[src/rtl/calc_dec_pkg.sv]
// Shared calculator definitions: ALU op codes, op/button types and the
// calc_dec FSM state encoding, plus the button-to-op encoder mapping.
package calc_dec_pkg;

  typedef logic [3:0] op_t;
  typedef logic [2:0] btn_t;   // {btnl, btnc, btnr}

  localparam op_t OP_ADD = 4'b0000;
  localparam op_t OP_SUB = 4'b0001;
  localparam op_t OP_AND = 4'b0010;
  localparam op_t OP_OR  = 4'b0110;
  localparam op_t OP_XOR = 4'b0100;
  localparam op_t OP_SLT = 4'b1001;
  localparam op_t OP_SLL = 4'b1010;
  localparam op_t OP_SRL = 4'b0101;

  typedef enum logic [1:0] {IDLE, SETUP, STROBE, HOLD} state_t;

  // Button-to-op encoder used by the calculator front panel.
  function automatic op_t calc_enc(input btn_t btn);
    op_t op;
    case (btn)
      3'b000:  op = OP_ADD;
      3'b001:  op = OP_SUB;
      3'b010:  op = OP_AND;
      3'b011:  op = OP_OR;
      3'b100:  op = OP_XOR;
      3'b101:  op = OP_SLT;
      3'b110:  op = OP_SLL;
      default: op = OP_SRL;
    endcase
    return op;
  endfunction

endpackage

[src/rtl/calc_dec_lut.sv]
// Pure combinational ALU op -> {btnl, btnc, btnr} lookup with a legality flag.
module calc_dec_lut
  import calc_dec_pkg::*;
(
  input  op_t  op,
  output btn_t btn,
  output logic legal
);

  always_comb begin
    btn   = '0;
    legal = 1'b1;
    case (op)
      OP_ADD:  btn = 3'b000;
      OP_SUB:  btn = 3'b001;
      OP_AND:  btn = 3'b010;
      OP_OR:   btn = 3'b011;
      OP_XOR:  btn = 3'b100;
      OP_SLT:  btn = 3'b101;
      OP_SLL:  btn = 3'b110;
      OP_SRL:  btn = 3'b111;
      default: legal = 1'b0;
    endcase
  end

endmodule

[src/rtl/calc_dec.sv]
// Replays an ALU op code as a timed button press with a btnd load strobe.
// Optional loopback re-encode check: define CALC_DEC_LOOPBACK_CHECK_EN.
module calc_dec
  import calc_dec_pkg::*;
#(
  parameter int SETUP_CYCLES = 2,
  parameter int HOLD_CYCLES  = 2
) (
  input  logic       clk,
  input  logic       reset,
  input  logic       op_valid,
  input  logic [3:0] op_in,
  output logic       op_ready,
  output logic       btnl,
  output logic       btnc,
  output logic       btnr,
  output logic       btnd,
  output logic       busy,
  output logic       done,
  output logic       op_err
`ifdef CALC_DEC_LOOPBACK_CHECK_EN
  ,
  output logic       enc_mismatch
`endif
);

  if (SETUP_CYCLES < 1 || SETUP_CYCLES > 255) begin : g_bad_setup
    $error("calc_dec: SETUP_CYCLES must be 1..255");
  end
  if (HOLD_CYCLES < 1 || HOLD_CYCLES > 255) begin : g_bad_hold
    $error("calc_dec: HOLD_CYCLES must be 1..255");
  end

  localparam logic [7:0] SETUP_LD = 8'(SETUP_CYCLES - 1);
  localparam logic [7:0] HOLD_LD  = 8'(HOLD_CYCLES - 1);

  state_t     state, state_nx;
  logic [7:0] cnt, cnt_nx;
  btn_t       btn_q, btn_nx;
  logic       err_q, err_nx;
  btn_t       lut_btn;
  logic       lut_legal;
  logic       xfer;

  calc_dec_lut u_lut (
    .op    (op_in),
    .btn   (lut_btn),
    .legal (lut_legal)
  );

  assign op_ready = (state == IDLE) && !reset;
  assign xfer     = op_valid && op_ready;

  always_ff @(posedge clk) begin
    if (reset) begin
      state <= IDLE;
      cnt   <= '0;
      btn_q <= '0;
      err_q <= 1'b0;
    end else begin
      state <= state_nx;
      cnt   <= cnt_nx;
      btn_q <= btn_nx;
      err_q <= err_nx;
    end
  end

  always_comb begin
    state_nx = state;
    cnt_nx   = cnt;
    btn_nx   = btn_q;
    err_nx   = 1'b0;
    case (state)
      IDLE: begin
        if (xfer) begin
          if (lut_legal) begin
            btn_nx   = lut_btn;
            cnt_nx   = SETUP_LD;
            state_nx = SETUP;
          end else begin
            err_nx = 1'b1;
          end
        end
      end
      SETUP: begin
        if (cnt == '0) state_nx = STROBE;
        else           cnt_nx   = cnt - 8'd1;
      end
      STROBE: begin
        cnt_nx   = HOLD_LD;
        state_nx = HOLD;
      end
      HOLD: begin
        if (cnt == '0) state_nx = IDLE;
        else           cnt_nx   = cnt - 8'd1;
      end
      default: state_nx = IDLE;
    endcase
  end

  // Buttons are gated by busy so the idle cycle between presses reads 000.
  assign busy               = (state != IDLE);
  assign {btnl, btnc, btnr} = busy ? btn_q : 3'b000;
  assign btnd               = (state == STROBE);
  assign done               = (state == HOLD) && (cnt == '0);
  assign op_err             = err_q;

`ifdef CALC_DEC_LOOPBACK_CHECK_EN
  op_t  op_q;
  logic mm_q;

  always_ff @(posedge clk) begin
    if (reset) begin
      op_q <= '0;
      mm_q <= 1'b0;
    end else begin
      if (xfer && lut_legal) op_q <= op_in;
      if (busy && (calc_enc(btn_q) != op_q)) mm_q <= 1'b1;
    end
  end

  assign enc_mismatch = mm_q;
`endif

endmodule

[config.mk]
export PLATFORM = asap7
export DESIGN_NAME = calc_dec
export DESIGN_NICKNAME = d
export VERILOG_FILES = /design/src/rtl/calc_dec_pkg.sv /design/src/rtl/calc_dec_lut.sv /design/src/rtl/calc_dec.sv
export SDC_FILE = /design/constraint.sdc
export NUM_CORES = 1
export LEC_CHECK = 0
export ABC_AREA = 1
export BUFFER_PORTS_ARGS = -buffer_cell BUFx2_ASAP7_75t_R
export CAP_MARGIN = 20
export CORE_ASPECT_RATIO = 1.2
export CORE_UTILIZATION = 55
export CORNER = BC
export CTS_CLUSTER_SIZE = 8
export DETAILED_ROUTE_END_ITERATION = 6
export GPL_TIMING_DRIVEN = 0
export PLACE_DENSITY_LB_ADDON = 0.08
export SLEW_MARGIN = 10
export SYNTH_ARGS = -nofsm -noshare
export SYNTH_HDL_FRONTEND = slang
export SYNTH_HIERARCHICAL = 1
export SYNTH_MINIMUM_KEEP_SIZE = 0
export SYNTH_SLANG_ARGS = --single-unit
[constraint.sdc]
# times in ps, capacitances in fF
create_clock -name clk -period 330 [get_ports clk]
set_input_delay 66 -clock clk [delete_from_list [all_inputs] [get_ports clk]]
set_output_delay 66 -clock clk [all_outputs]
set_load 1 [all_outputs]
==> impl_results.md, run 1 <==
- Routability cong.: 0.529
- Yosys reg bits: 14
- Crit Path Category: register to primary output
- Ys Warns: 33
- TritonCTS Sinks: 14
- Commonest non-fill, non-tap cell in the layout: INVx1
- DIE WIDTH: 6.65 um
- Post_cts resized: 0
- Post-route ant nets: 0
- Synth top area cells: DFFHQNx1 (29%), OAI21x1 (11%), NAND2x1 (11%)
- Worst Skew: 1.97 ps
- Initial Utilization: 0.575
- Via count: 961
- Area occupied by multi-input gates: 8.75 um^2
- Ratio of cells with drive above 1 in the final layout: 0.286
- MaxCap Viol Count: 0
- CP startpoint: cnt[2]$_SDFFE_PP0P_
- Clock-pin slew on the worst setup and hold paths: 18 ps
- Max rail drop VDD: 8.41 mV
- Cell count after synthesis: 124
- Lkg Pwr: 9.70 nW
- PwrDens: 19,800 nW/um^2
- Post-DP HPWL: 184 um
- Storage cell area: 4.08 um^2
- Status: complete, no violations
- Pre-Repair DR Iteration Count: 2
- GRT Total Usage: 0.0607
- Total Routed Length: 220 um
- Max Fclk: 3500 MHz
- IO Pins: 15
- Setup ws final: 44.4 ps
- Unique cell type count in the Yosys netlist: 18
- Hold_buf cts: 0
- Sequential cell area fraction in the yosys report: 0.286
- Worst hold path class: register to register
- Reg2reg start: cnt[2]$_SDFFE_PP0P_
- Worst skew pair latency: 31 ps
- Gr ovfl total: 0
- Final period util: 0.866
- Worst setup EP type: primary output
- Clk buf depth: 2
- N_diodes: 0
- Slew HR: 0.755
- Post-synth top area share: 0.286
- Nets: 149
- Setup TNS: 0 ps
- Syn-to-layout area delta: 16.4%
- Filler instances: 156
- Synthesized area: 14.3 um^2
- Die height: 7.58 um
- Core outline area: 24.8 um^2
- H-Tree Depth: 1
- Wire per inst: 1.22 um
- Clock Root Buffer: BUFx2
- Final Slew Violations: 0
- Final min period: 286 ps
- Syn nets: 131
- Critical Path AT: 220 ps
- Most frequent cells in the layout: INVx1 (27), NAND2x1 (18), BUFx2 (16)
- Cell accounting for the most synthesized area: DFFHQNx1
- CTS tree: built
- Least-Margin Pin Slew: 78.3 ps
- # DRC: 0
- Setup repair bufs after CTS: 0
- HP Start: btn_q[2]$_SDFFE_PP0P_
- IO buf count: 13
- Pin count of the biggest net entering global routing: 11
- Required @ worst endpoint: 264 ps
- Unrepaired setup endpoints after global routing: no
- Final Hold Viols: 0
- DR vias/cell: 5.34
- Vias in the first global route: 988
- First-pass GRT wire length: 392 um
- DP Worst Slack: 80.7 ps
- Power Total: 0.329 mW
- Syn avg cell area: 0.115 um^2
- Num CTS Buffers: 3
- Row count: 20
- Critical Path Fanout Max: 9
- Crit start category: register
- DR iter-0 viols: 20
- Setup Viol. Count Final: 0
- Die area: 50.4 um^2
routing by layer:
metal / track usage / routed length, um
M2: 0.113 / 83
M3: 0.135 / 120
M4: 0.0206 / 10
M5: 0.0240 / 6
M6: 0 / 0
M7: 0 / 0
layout make-up:
type / instances / area share
sequential: 14 / 0.246
buffer: 2 / 0.0149
multi-input combinational: 81 / 0.527
tap: 40 / 0.0703
timing repair buffer: 13 / 0.0571
clock buffer: 3 / 0.0132
inverter: 27 / 0.0712
final timing paths:
kind | endpoint | slack (ps) | cells past startpoint
min reg2reg | btn_q[2]$_SDFFE_PP0P_ | 46 | 2
max reg2reg | cnt[4]$_SDFFE_PP0P_ | 122 | 7
max | done | 44 | 7
min | btn_q[2]$_SDFFE_PP0P_ | 46 | 2
kinds of logic after synthesis:
group                  share of synthesized area
AO/OA/AOI/OAI                              0.286
AND/OR/NAND/NOR                            0.315
XOR/XNOR                                  0.0123
flip-flops                                 0.286
buffers and inverters                      0.100
stage by stage:
| step | hold slack, ps | cells | util | cell area [um^2] |
|---|---|---|---|---|
| finish | 46.2 | 180 | 0.669 | 16.6 |
| global route | 47.3 | 180 | 0.669 | 16.6 |
| CTS | 46.4 | 180 | 0.669 | 16.6 |
| detailed placement | 45.8 | 177 | 0.661 | 16.4 |
| global placement | 45.9 | 177 | 0.661 | 16.4 |
| floorplan | 44.7 | 124 | - | 14.3 |
state kept, by name (all words and copies together), names as in the netlist:
| register | count |
|---|---|
| btn_q | 3 |
| op_err | 1 |
| cnt | 8 |
| state | 2 |
synthesized netlist by cell type:
master    instances
BUFx6f            1
AOI21x1          13
BUFx4             1
NAND2x2           3
NOR3x2            1
OA21x2            8
OA211x2           1
AND2x2            7
NOR2x1           10
DFFHQNx1         14
NOR3x1            1
NAND3x1           1
OAI21x1          14
NOR2x2            2
XNOR2x1           1
NAND2x1          18
AND3x1            1
INVx1            27
worst max-delay path: stages, from the launching register on:
cell and delay, ps:
DFFHQNx1 49, NAND2x1 24, NOR2x1 21, NAND2x1 25, NOR2x2 29, NAND2x1 17, INVx1 7, BUFx2 14
power by group:
part,internal (mW),switching (mW),leakage [nW],total [mW]
Clock,0.0124,0.0204,0.130,0.0327
Combinational,0.0637,0.133,7.28,0.197
Sequential,0.0864,0.0129,2.30,0.0993
Total,0.162,0.167,9.70,0.329
Note: power is estimated with default switching activity, not from simulation.
==> run 2, diff against run 1 <==
SYNTH_HIERARCHICAL = unset   (was 1)
SYNTH_MINIMUM_KEEP_SIZE = unset   (was 0)
==> impl_results.md, run 2 <==
- Status: complete, no violations
- IO Pins: 15
- # DRC: 0
- DR vias/cell: 5.32
- Least-Margin Pin Slew: 44.9 ps
- Wire per inst: 1.19 um
- HP Start: reset
- Row count: 20
- Area post-placement: 16.0 um^2
- Final min period: 260 ps
- Filler instances: 147
- Placed insts: 168
- Required @ worst endpoint: 264 ps
- Via count: 910
- Cell accounting for the most synthesized area: DFFHQNx1
- Routability cong.: 0.502
- Area occupied by multi-input gates: 8.54 um^2
- Total Routed Length: 204 um
- Synthesized area: 13.8 um^2
- Syn nets: 122
- Commonest non-fill, non-tap cell in the layout: NOR2x1
- Cell count after synthesis: 115
- Clock Root Buffer: BUFx2
- Max Fclk: 3840 MHz
- Most frequent cell after synthesis: NOR2x1
- Worst hold path class: input pin to register
- Largest reg by FF count: cnt
- Sequential cell area fraction in the yosys report: 0.295
- GRT Total Usage: 0.0572
- Post-DP HPWL: 169 um
- Lkg Pwr: 9.79 nW
- CP startpoint: cnt[0]$_SDFFE_PP0P_
- Hold_buf cts: 0
- Final Hold Viols: 0
- Setup TNS: 0 ps
- H-Tree Depth: 1
- Commonest cells post-synth: NOR2x1 (22), INVx1 (15), DFFHQNx1 (14)
- Worst skew pair latency: 31 ps
- Unrepaired setup endpoints after global routing: no
- Synth top area cells: DFFHQNx1 (30%), NOR2x1 (14%), AOI21x1 (10%)
- DR iter-0 viols: 7
- MaxCap Viol Count: 0
- Nets: 140
- PwrDens: 25,600 nW/um^2
- Final instance area: 16.2 um^2
- Slew HR: 0.860
- Core outline area: 24.5 um^2
- Vias in the first global route: 974
- Async set or reset register ratio after synthesis: 0
- Critical Path Fanout Max: 5
- Ys Warns: 1
- Hold Crit Depth: 2
- Max rail drop VDD: 10.6 mV
- Gr ovfl total: 0
- Final Slew Violations: 0
- N_diodes: 0
- Ratio of cells with drive above 1 in the final layout: 0.313
- Final period util: 0.788
- Syn avg cell area: 0.120 um^2
- Crit Path Category: register to primary output
- Main synth FF type: DFFHQNx1
- IO buf count: 13
- Die area: 49.3 um^2
- Unique cell type count in the Yosys netlist: 22
- Storage cell area: 4.08 um^2
- Post-route ant nets: 0
- Worst setup EP type: primary output
- Worst Skew: 2.03 ps
- Yosys reg bits: 14
- Syn-to-layout area delta: 16.9%
- Most frequent cells in the layout: NOR2x1 (22), BUFx2 (16), INVx1 (15)
- Pre-Repair DR Iteration Count: 2
- Reg2reg start: cnt[0]$_SDFFE_PP0P_
- Non-Filler Instances: 171
- First-pass GRT wire length: 370 um
- Num CTS Buffers: 3
- Max reg flops: 8
- Largest regs: cnt: 8 flops, btn_q: 3 flops, state: 2 flops
- Crit start category: register
- Reg2Reg Depth: 7
- R2R Setup Slk: 143 ps
- Pin count of the biggest net entering global routing: 10
- Setup repair bufs after CTS: 0
- DIE WIDTH: 6.58 um
- Die height: 7.49 um
- Initial Utilization: 0.565
- Post_cts resized: 0
- Post-synth top area share: 0.295
- Critical Path AT: 194 ps
- Setup Viol. Count Final: 0
- Clk buf depth: 2
- TritonCTS Sinks: 14
- CTS tree: built
- Clock-pin slew on the worst setup and hold paths: 18 ps
## run 2: changes by cell type in the layout (fill, tap and decap cells not counted), sizes merged, moves of 2 or more
| cell | before | now |
|---|---|---|
| OA21 | 8 | 3 |
| NOR2 | 12 | 26 |
| NOR3 | 2 | 0 |
| OAI21 | 14 | 8 |
| NAND2 | 21 | 15 |
| INV | 27 | 17 |
| AO21 | 0 | 6 |
## run 2: per-stage QoR
step | power (mW) | util | worst slack [ps] | hold slack [ps]
floorplan | 0.357 | - | 131 | 46.5
global placement | 0.382 | 0.651 | 107 | 48.0
detailed placement | 0.385 | 0.651 | 106 | 48.4
CTS | 0.416 | 0.660 | 69.5 | 45.4
global route | 0.429 | 0.660 | 64.3 | 45.1
finish | 0.415 | 0.660 | 69.9 | 45.7
## run 2: kinds of logic (layout without fill, tap and decap cells)
family	Yosys count	count (layout)	share of synthesized area
buf+inv	19	35	0.0875
simple gates	50	50	0.357
xor+xnor	2	2	0.0232
flops	14	14	0.295
compound gates	30	30	0.237
## run 2: area by class of cell
cell class                      instances  area share
Buffer                                  2      0.0234
Sequential cell                        14       0.252
Clock buffer                            3      0.0135
Timing Repair Buffer                   13      0.0586
Multi-Input combinational cell         82       0.528
Tap cell                               40      0.0721
Inverter                               17      0.0514
## run 2: path summary, 6_finish.rpt
kind	end
max	done
min reg2reg	btn_q[1]$_SDFFE_PP0P_
min	btn_q[0]$_SDFFE_PP0P_
max reg2reg	cnt[3]$_SDFFE_PP0P_
## run 2: worst max-delay path, cell delays in order, from the launching register on
cell and delay [ps]:
DFFHQNx1 54, NAND2x2 22, NOR2x1 22, AND3x1 24, INVx3 11, NOR2x1 11, BUFx2 18
## run 2: power by group
group | switching, mW | total [mW] | leakage, nW | internal (mW)
registers | 0.0245 | 0.126 | 2.29 | 0.102
logic | 0.161 | 0.256 | 7.37 | 0.0952
clock network | 0.0199 | 0.0323 | 0.130 | 0.0124
## run 2: per-layer routing
layer  global-route usage  vias up  wire length (um)
M7                      0        -                 0
M6                      0        0                 0
M5                 0.0321        0                12
M4                 0.0192       13                10
M3                  0.110       23               103
M2                  0.119      480                77
M1                      -      394                 -
==> run 3, diff against run 2 <==
clock period = 249 ps   (was 330 ps; I/O delays follow)
==> impl_results.md, run 3 (synthesized netlist as in run 2, its figures left out) <==
- Status: complete, no violations
- Worst skew pair latency: 31 ps
- Slowest CP cell: DFFHQNx2
- GRT Total Usage: 0.0572
- Die area: 49.3 um^2
- IO Pins: 15
- Hold_buf cts: 0
- MaxCap Viol Count: 0
- WP buf/inv: 2
- CTS tree: built
- First-pass GRT wire length: 370 um
- Lkg Pwr: 9.83 nW
- Slew HR: 0.860
- Syn-to-layout area delta: 17.0%
- Row count: 20
- Switch share: 0.494
- Power Total: 0.550 mW
- Commonest non-fill, non-tap cell in the layout: NOR2x1
- Final Hold Viols: 0
- Gr ovfl total: 0
- Fin util: 0.661
- Die height: 7.49 um
- PwrDens: 34,000 nW/um^2
- Clk buf depth: 2
- Largest reg by FF count: cnt
- Pre-Repair DR Iteration Count: 2
- Least-Margin Pin Slew: 44.9 ps
- N_diodes: 0
- Clock-pin slew on the worst setup and hold paths: 18 ps
- Setup Viol. Count Final: 0
- Clock Root Buffer: BUFx2
- Final Slew Violations: 0
- Setup TNS: 0 ps
- DR iter-0 viols: 3
- Core outline area: 24.5 um^2
- H-Tree Depth: 1
- Max rail drop VDD: 14.1 mV
- Worst setup EP type: primary output
- Routability cong.: 0.502
- Slowest cell delay on critical path: 54 ps
- TritonCTS Sinks: 14
- DIE WIDTH: 6.58 um
- Flop pwr share: 0.306
- Vias in the first global route: 974
- Min Hold Slack: 29.5 ps
- Num CTS Buffers: 3
- Nets: 140
- Max reg flops: 8
- Crit Path Category: register to primary output
- Crit-path cells: NAND2x2 > NOR2x1 > AND3x1 > INVx3 > NOR2x1 > BUFx2
- Crit start category: register
- Required @ worst endpoint: 199 ps
- Unrepaired setup endpoints after global routing: no
- IO buf count: 13
- Post-DP HPWL: 169 um
- Cell mode on critical path: NOR2x1
- DR vias/cell: 5.34
- Worst Skew: 2.03 ps
- Via count: 913
- Final period util: 0.966
- Ratio of cells with drive above 1 in the final layout: 0.321
- Pin count of the biggest net entering global routing: 10
- Largest regs: cnt: 8 flops, btn_q: 3 flops, state: 2 flops
- Most frequent cells in the layout: NOR2x1 (22), BUFx2 (16), INVx1 (15)
- Initial Utilization: 0.565
- Wire per inst: 1.20 um
- Setup repair bufs after CTS: 0
- Final instance area: 16.2 um^2
- # DRC: 0
- Switch Pwr: 0.272 mW
- Top delay family on crit path: simple AND/OR/NAND/NOR gates
- Worst hold path class: input pin to register
- Max Fclk: 4160 MHz
- Final min period: 240 ps
- Comb power frac: 0.617
- Critical Path Fanout Max: 5
- Post-route ant nets: 0
- Clk pwr share: 0.078
- Total Routed Length: 205 um
- Area post-placement: 16.0 um^2
- P_int: 0.278 mW
- Critical Path AT: 191 ps
run 3: cell types whose count changed in the layout (fill, tap and decap cells not counted):
cell	previous run	this run
DFFHQNx2	0	1
DFFHQNx1	14	13
run 3: timing repair:
action / CTS / global route
gates resized for setup: 0 / 1
endpoints found under the setup margin: 0 / 1
hold endpoints to repair: 0 / 0
run 3: power groups by stage:
stage | clock network, mW | logic [mW] | registers [mW]
2_1_floorplan | 0 | 0.305 | 0.168
3_3_place_gp | 0 | 0.336 | 0.171
3_5_place_dp | 0 | 0.340 | 0.171
4_1_cts | 0.0438 | 0.340 | 0.167
5_1_grt | 0.0457 | 0.353 | 0.170
6_report | 0.0428 | 0.339 | 0.168
run 3: final cells by class:
class	instances	area, um^2
Timing Repair Buffer	13	0.948
Inverter	17	0.831
Multi-Input combinational cell	82	8.54
Fill cell	150	8.31
Buffer	2	0.379
Tap cell	40	1.17
Sequential cell	14	4.10
Clock buffer	3	0.219
run 3: worst reg2reg max path, stage by stage, from the launching register on:
cell and delay, ps:
DFFHQNx1 52, NAND2x2 15, NOR2x1 22, AND3x1 30, INVx3 10, NAND2x2 23, NAND2x1 13, AOI21x1 9
run 3: routing by layer:
| metal | part of all wire | vias up | routed length, um | GRT usage |
|---|---|---|---|---|
| M7 | 0 | - | 0 | 0 |
| M6 | 0 | 0 | 0 | 0 |
| M5 | 0.059 | 0 | 12 | 0.0321 |
| M4 | 0.049 | 13 | 10 | 0.0192 |
| M3 | 0.51 | 23 | 104 | 0.110 |
| M2 | 0.38 | 483 | 77 | 0.119 |
| M1 | - | 394 | - | - |
run 3: path summary, 6_finish.rpt:
check / from / endpoint / slack (ps) / cells past startpoint
hold reg to reg: btn_q[1]$_SDFFE_PP0P_ / btn_q[1]$_SDFFE_PP0P_ / 48 / 3
setup reg to reg: cnt[1]$_SDFFE_PP0P_ / cnt[3]$_SDFFE_PP0P_ / 65 / 7
setup / recovery: cnt[0]$_SDFFE_PP0P_ / done / 9 / 6
hold / removal: reset / btn_q[0]$_SDFFE_PP0P_ / 30 / 2
run 3: through the flow:
stage                     worst slack, ps  instances
after detailed placement             41.3        168
after floorplan                      65.7        115
final                                8.54        171
after global placement               41.9        168
after global routing                 3.02        171
after CTS                            4.67        171
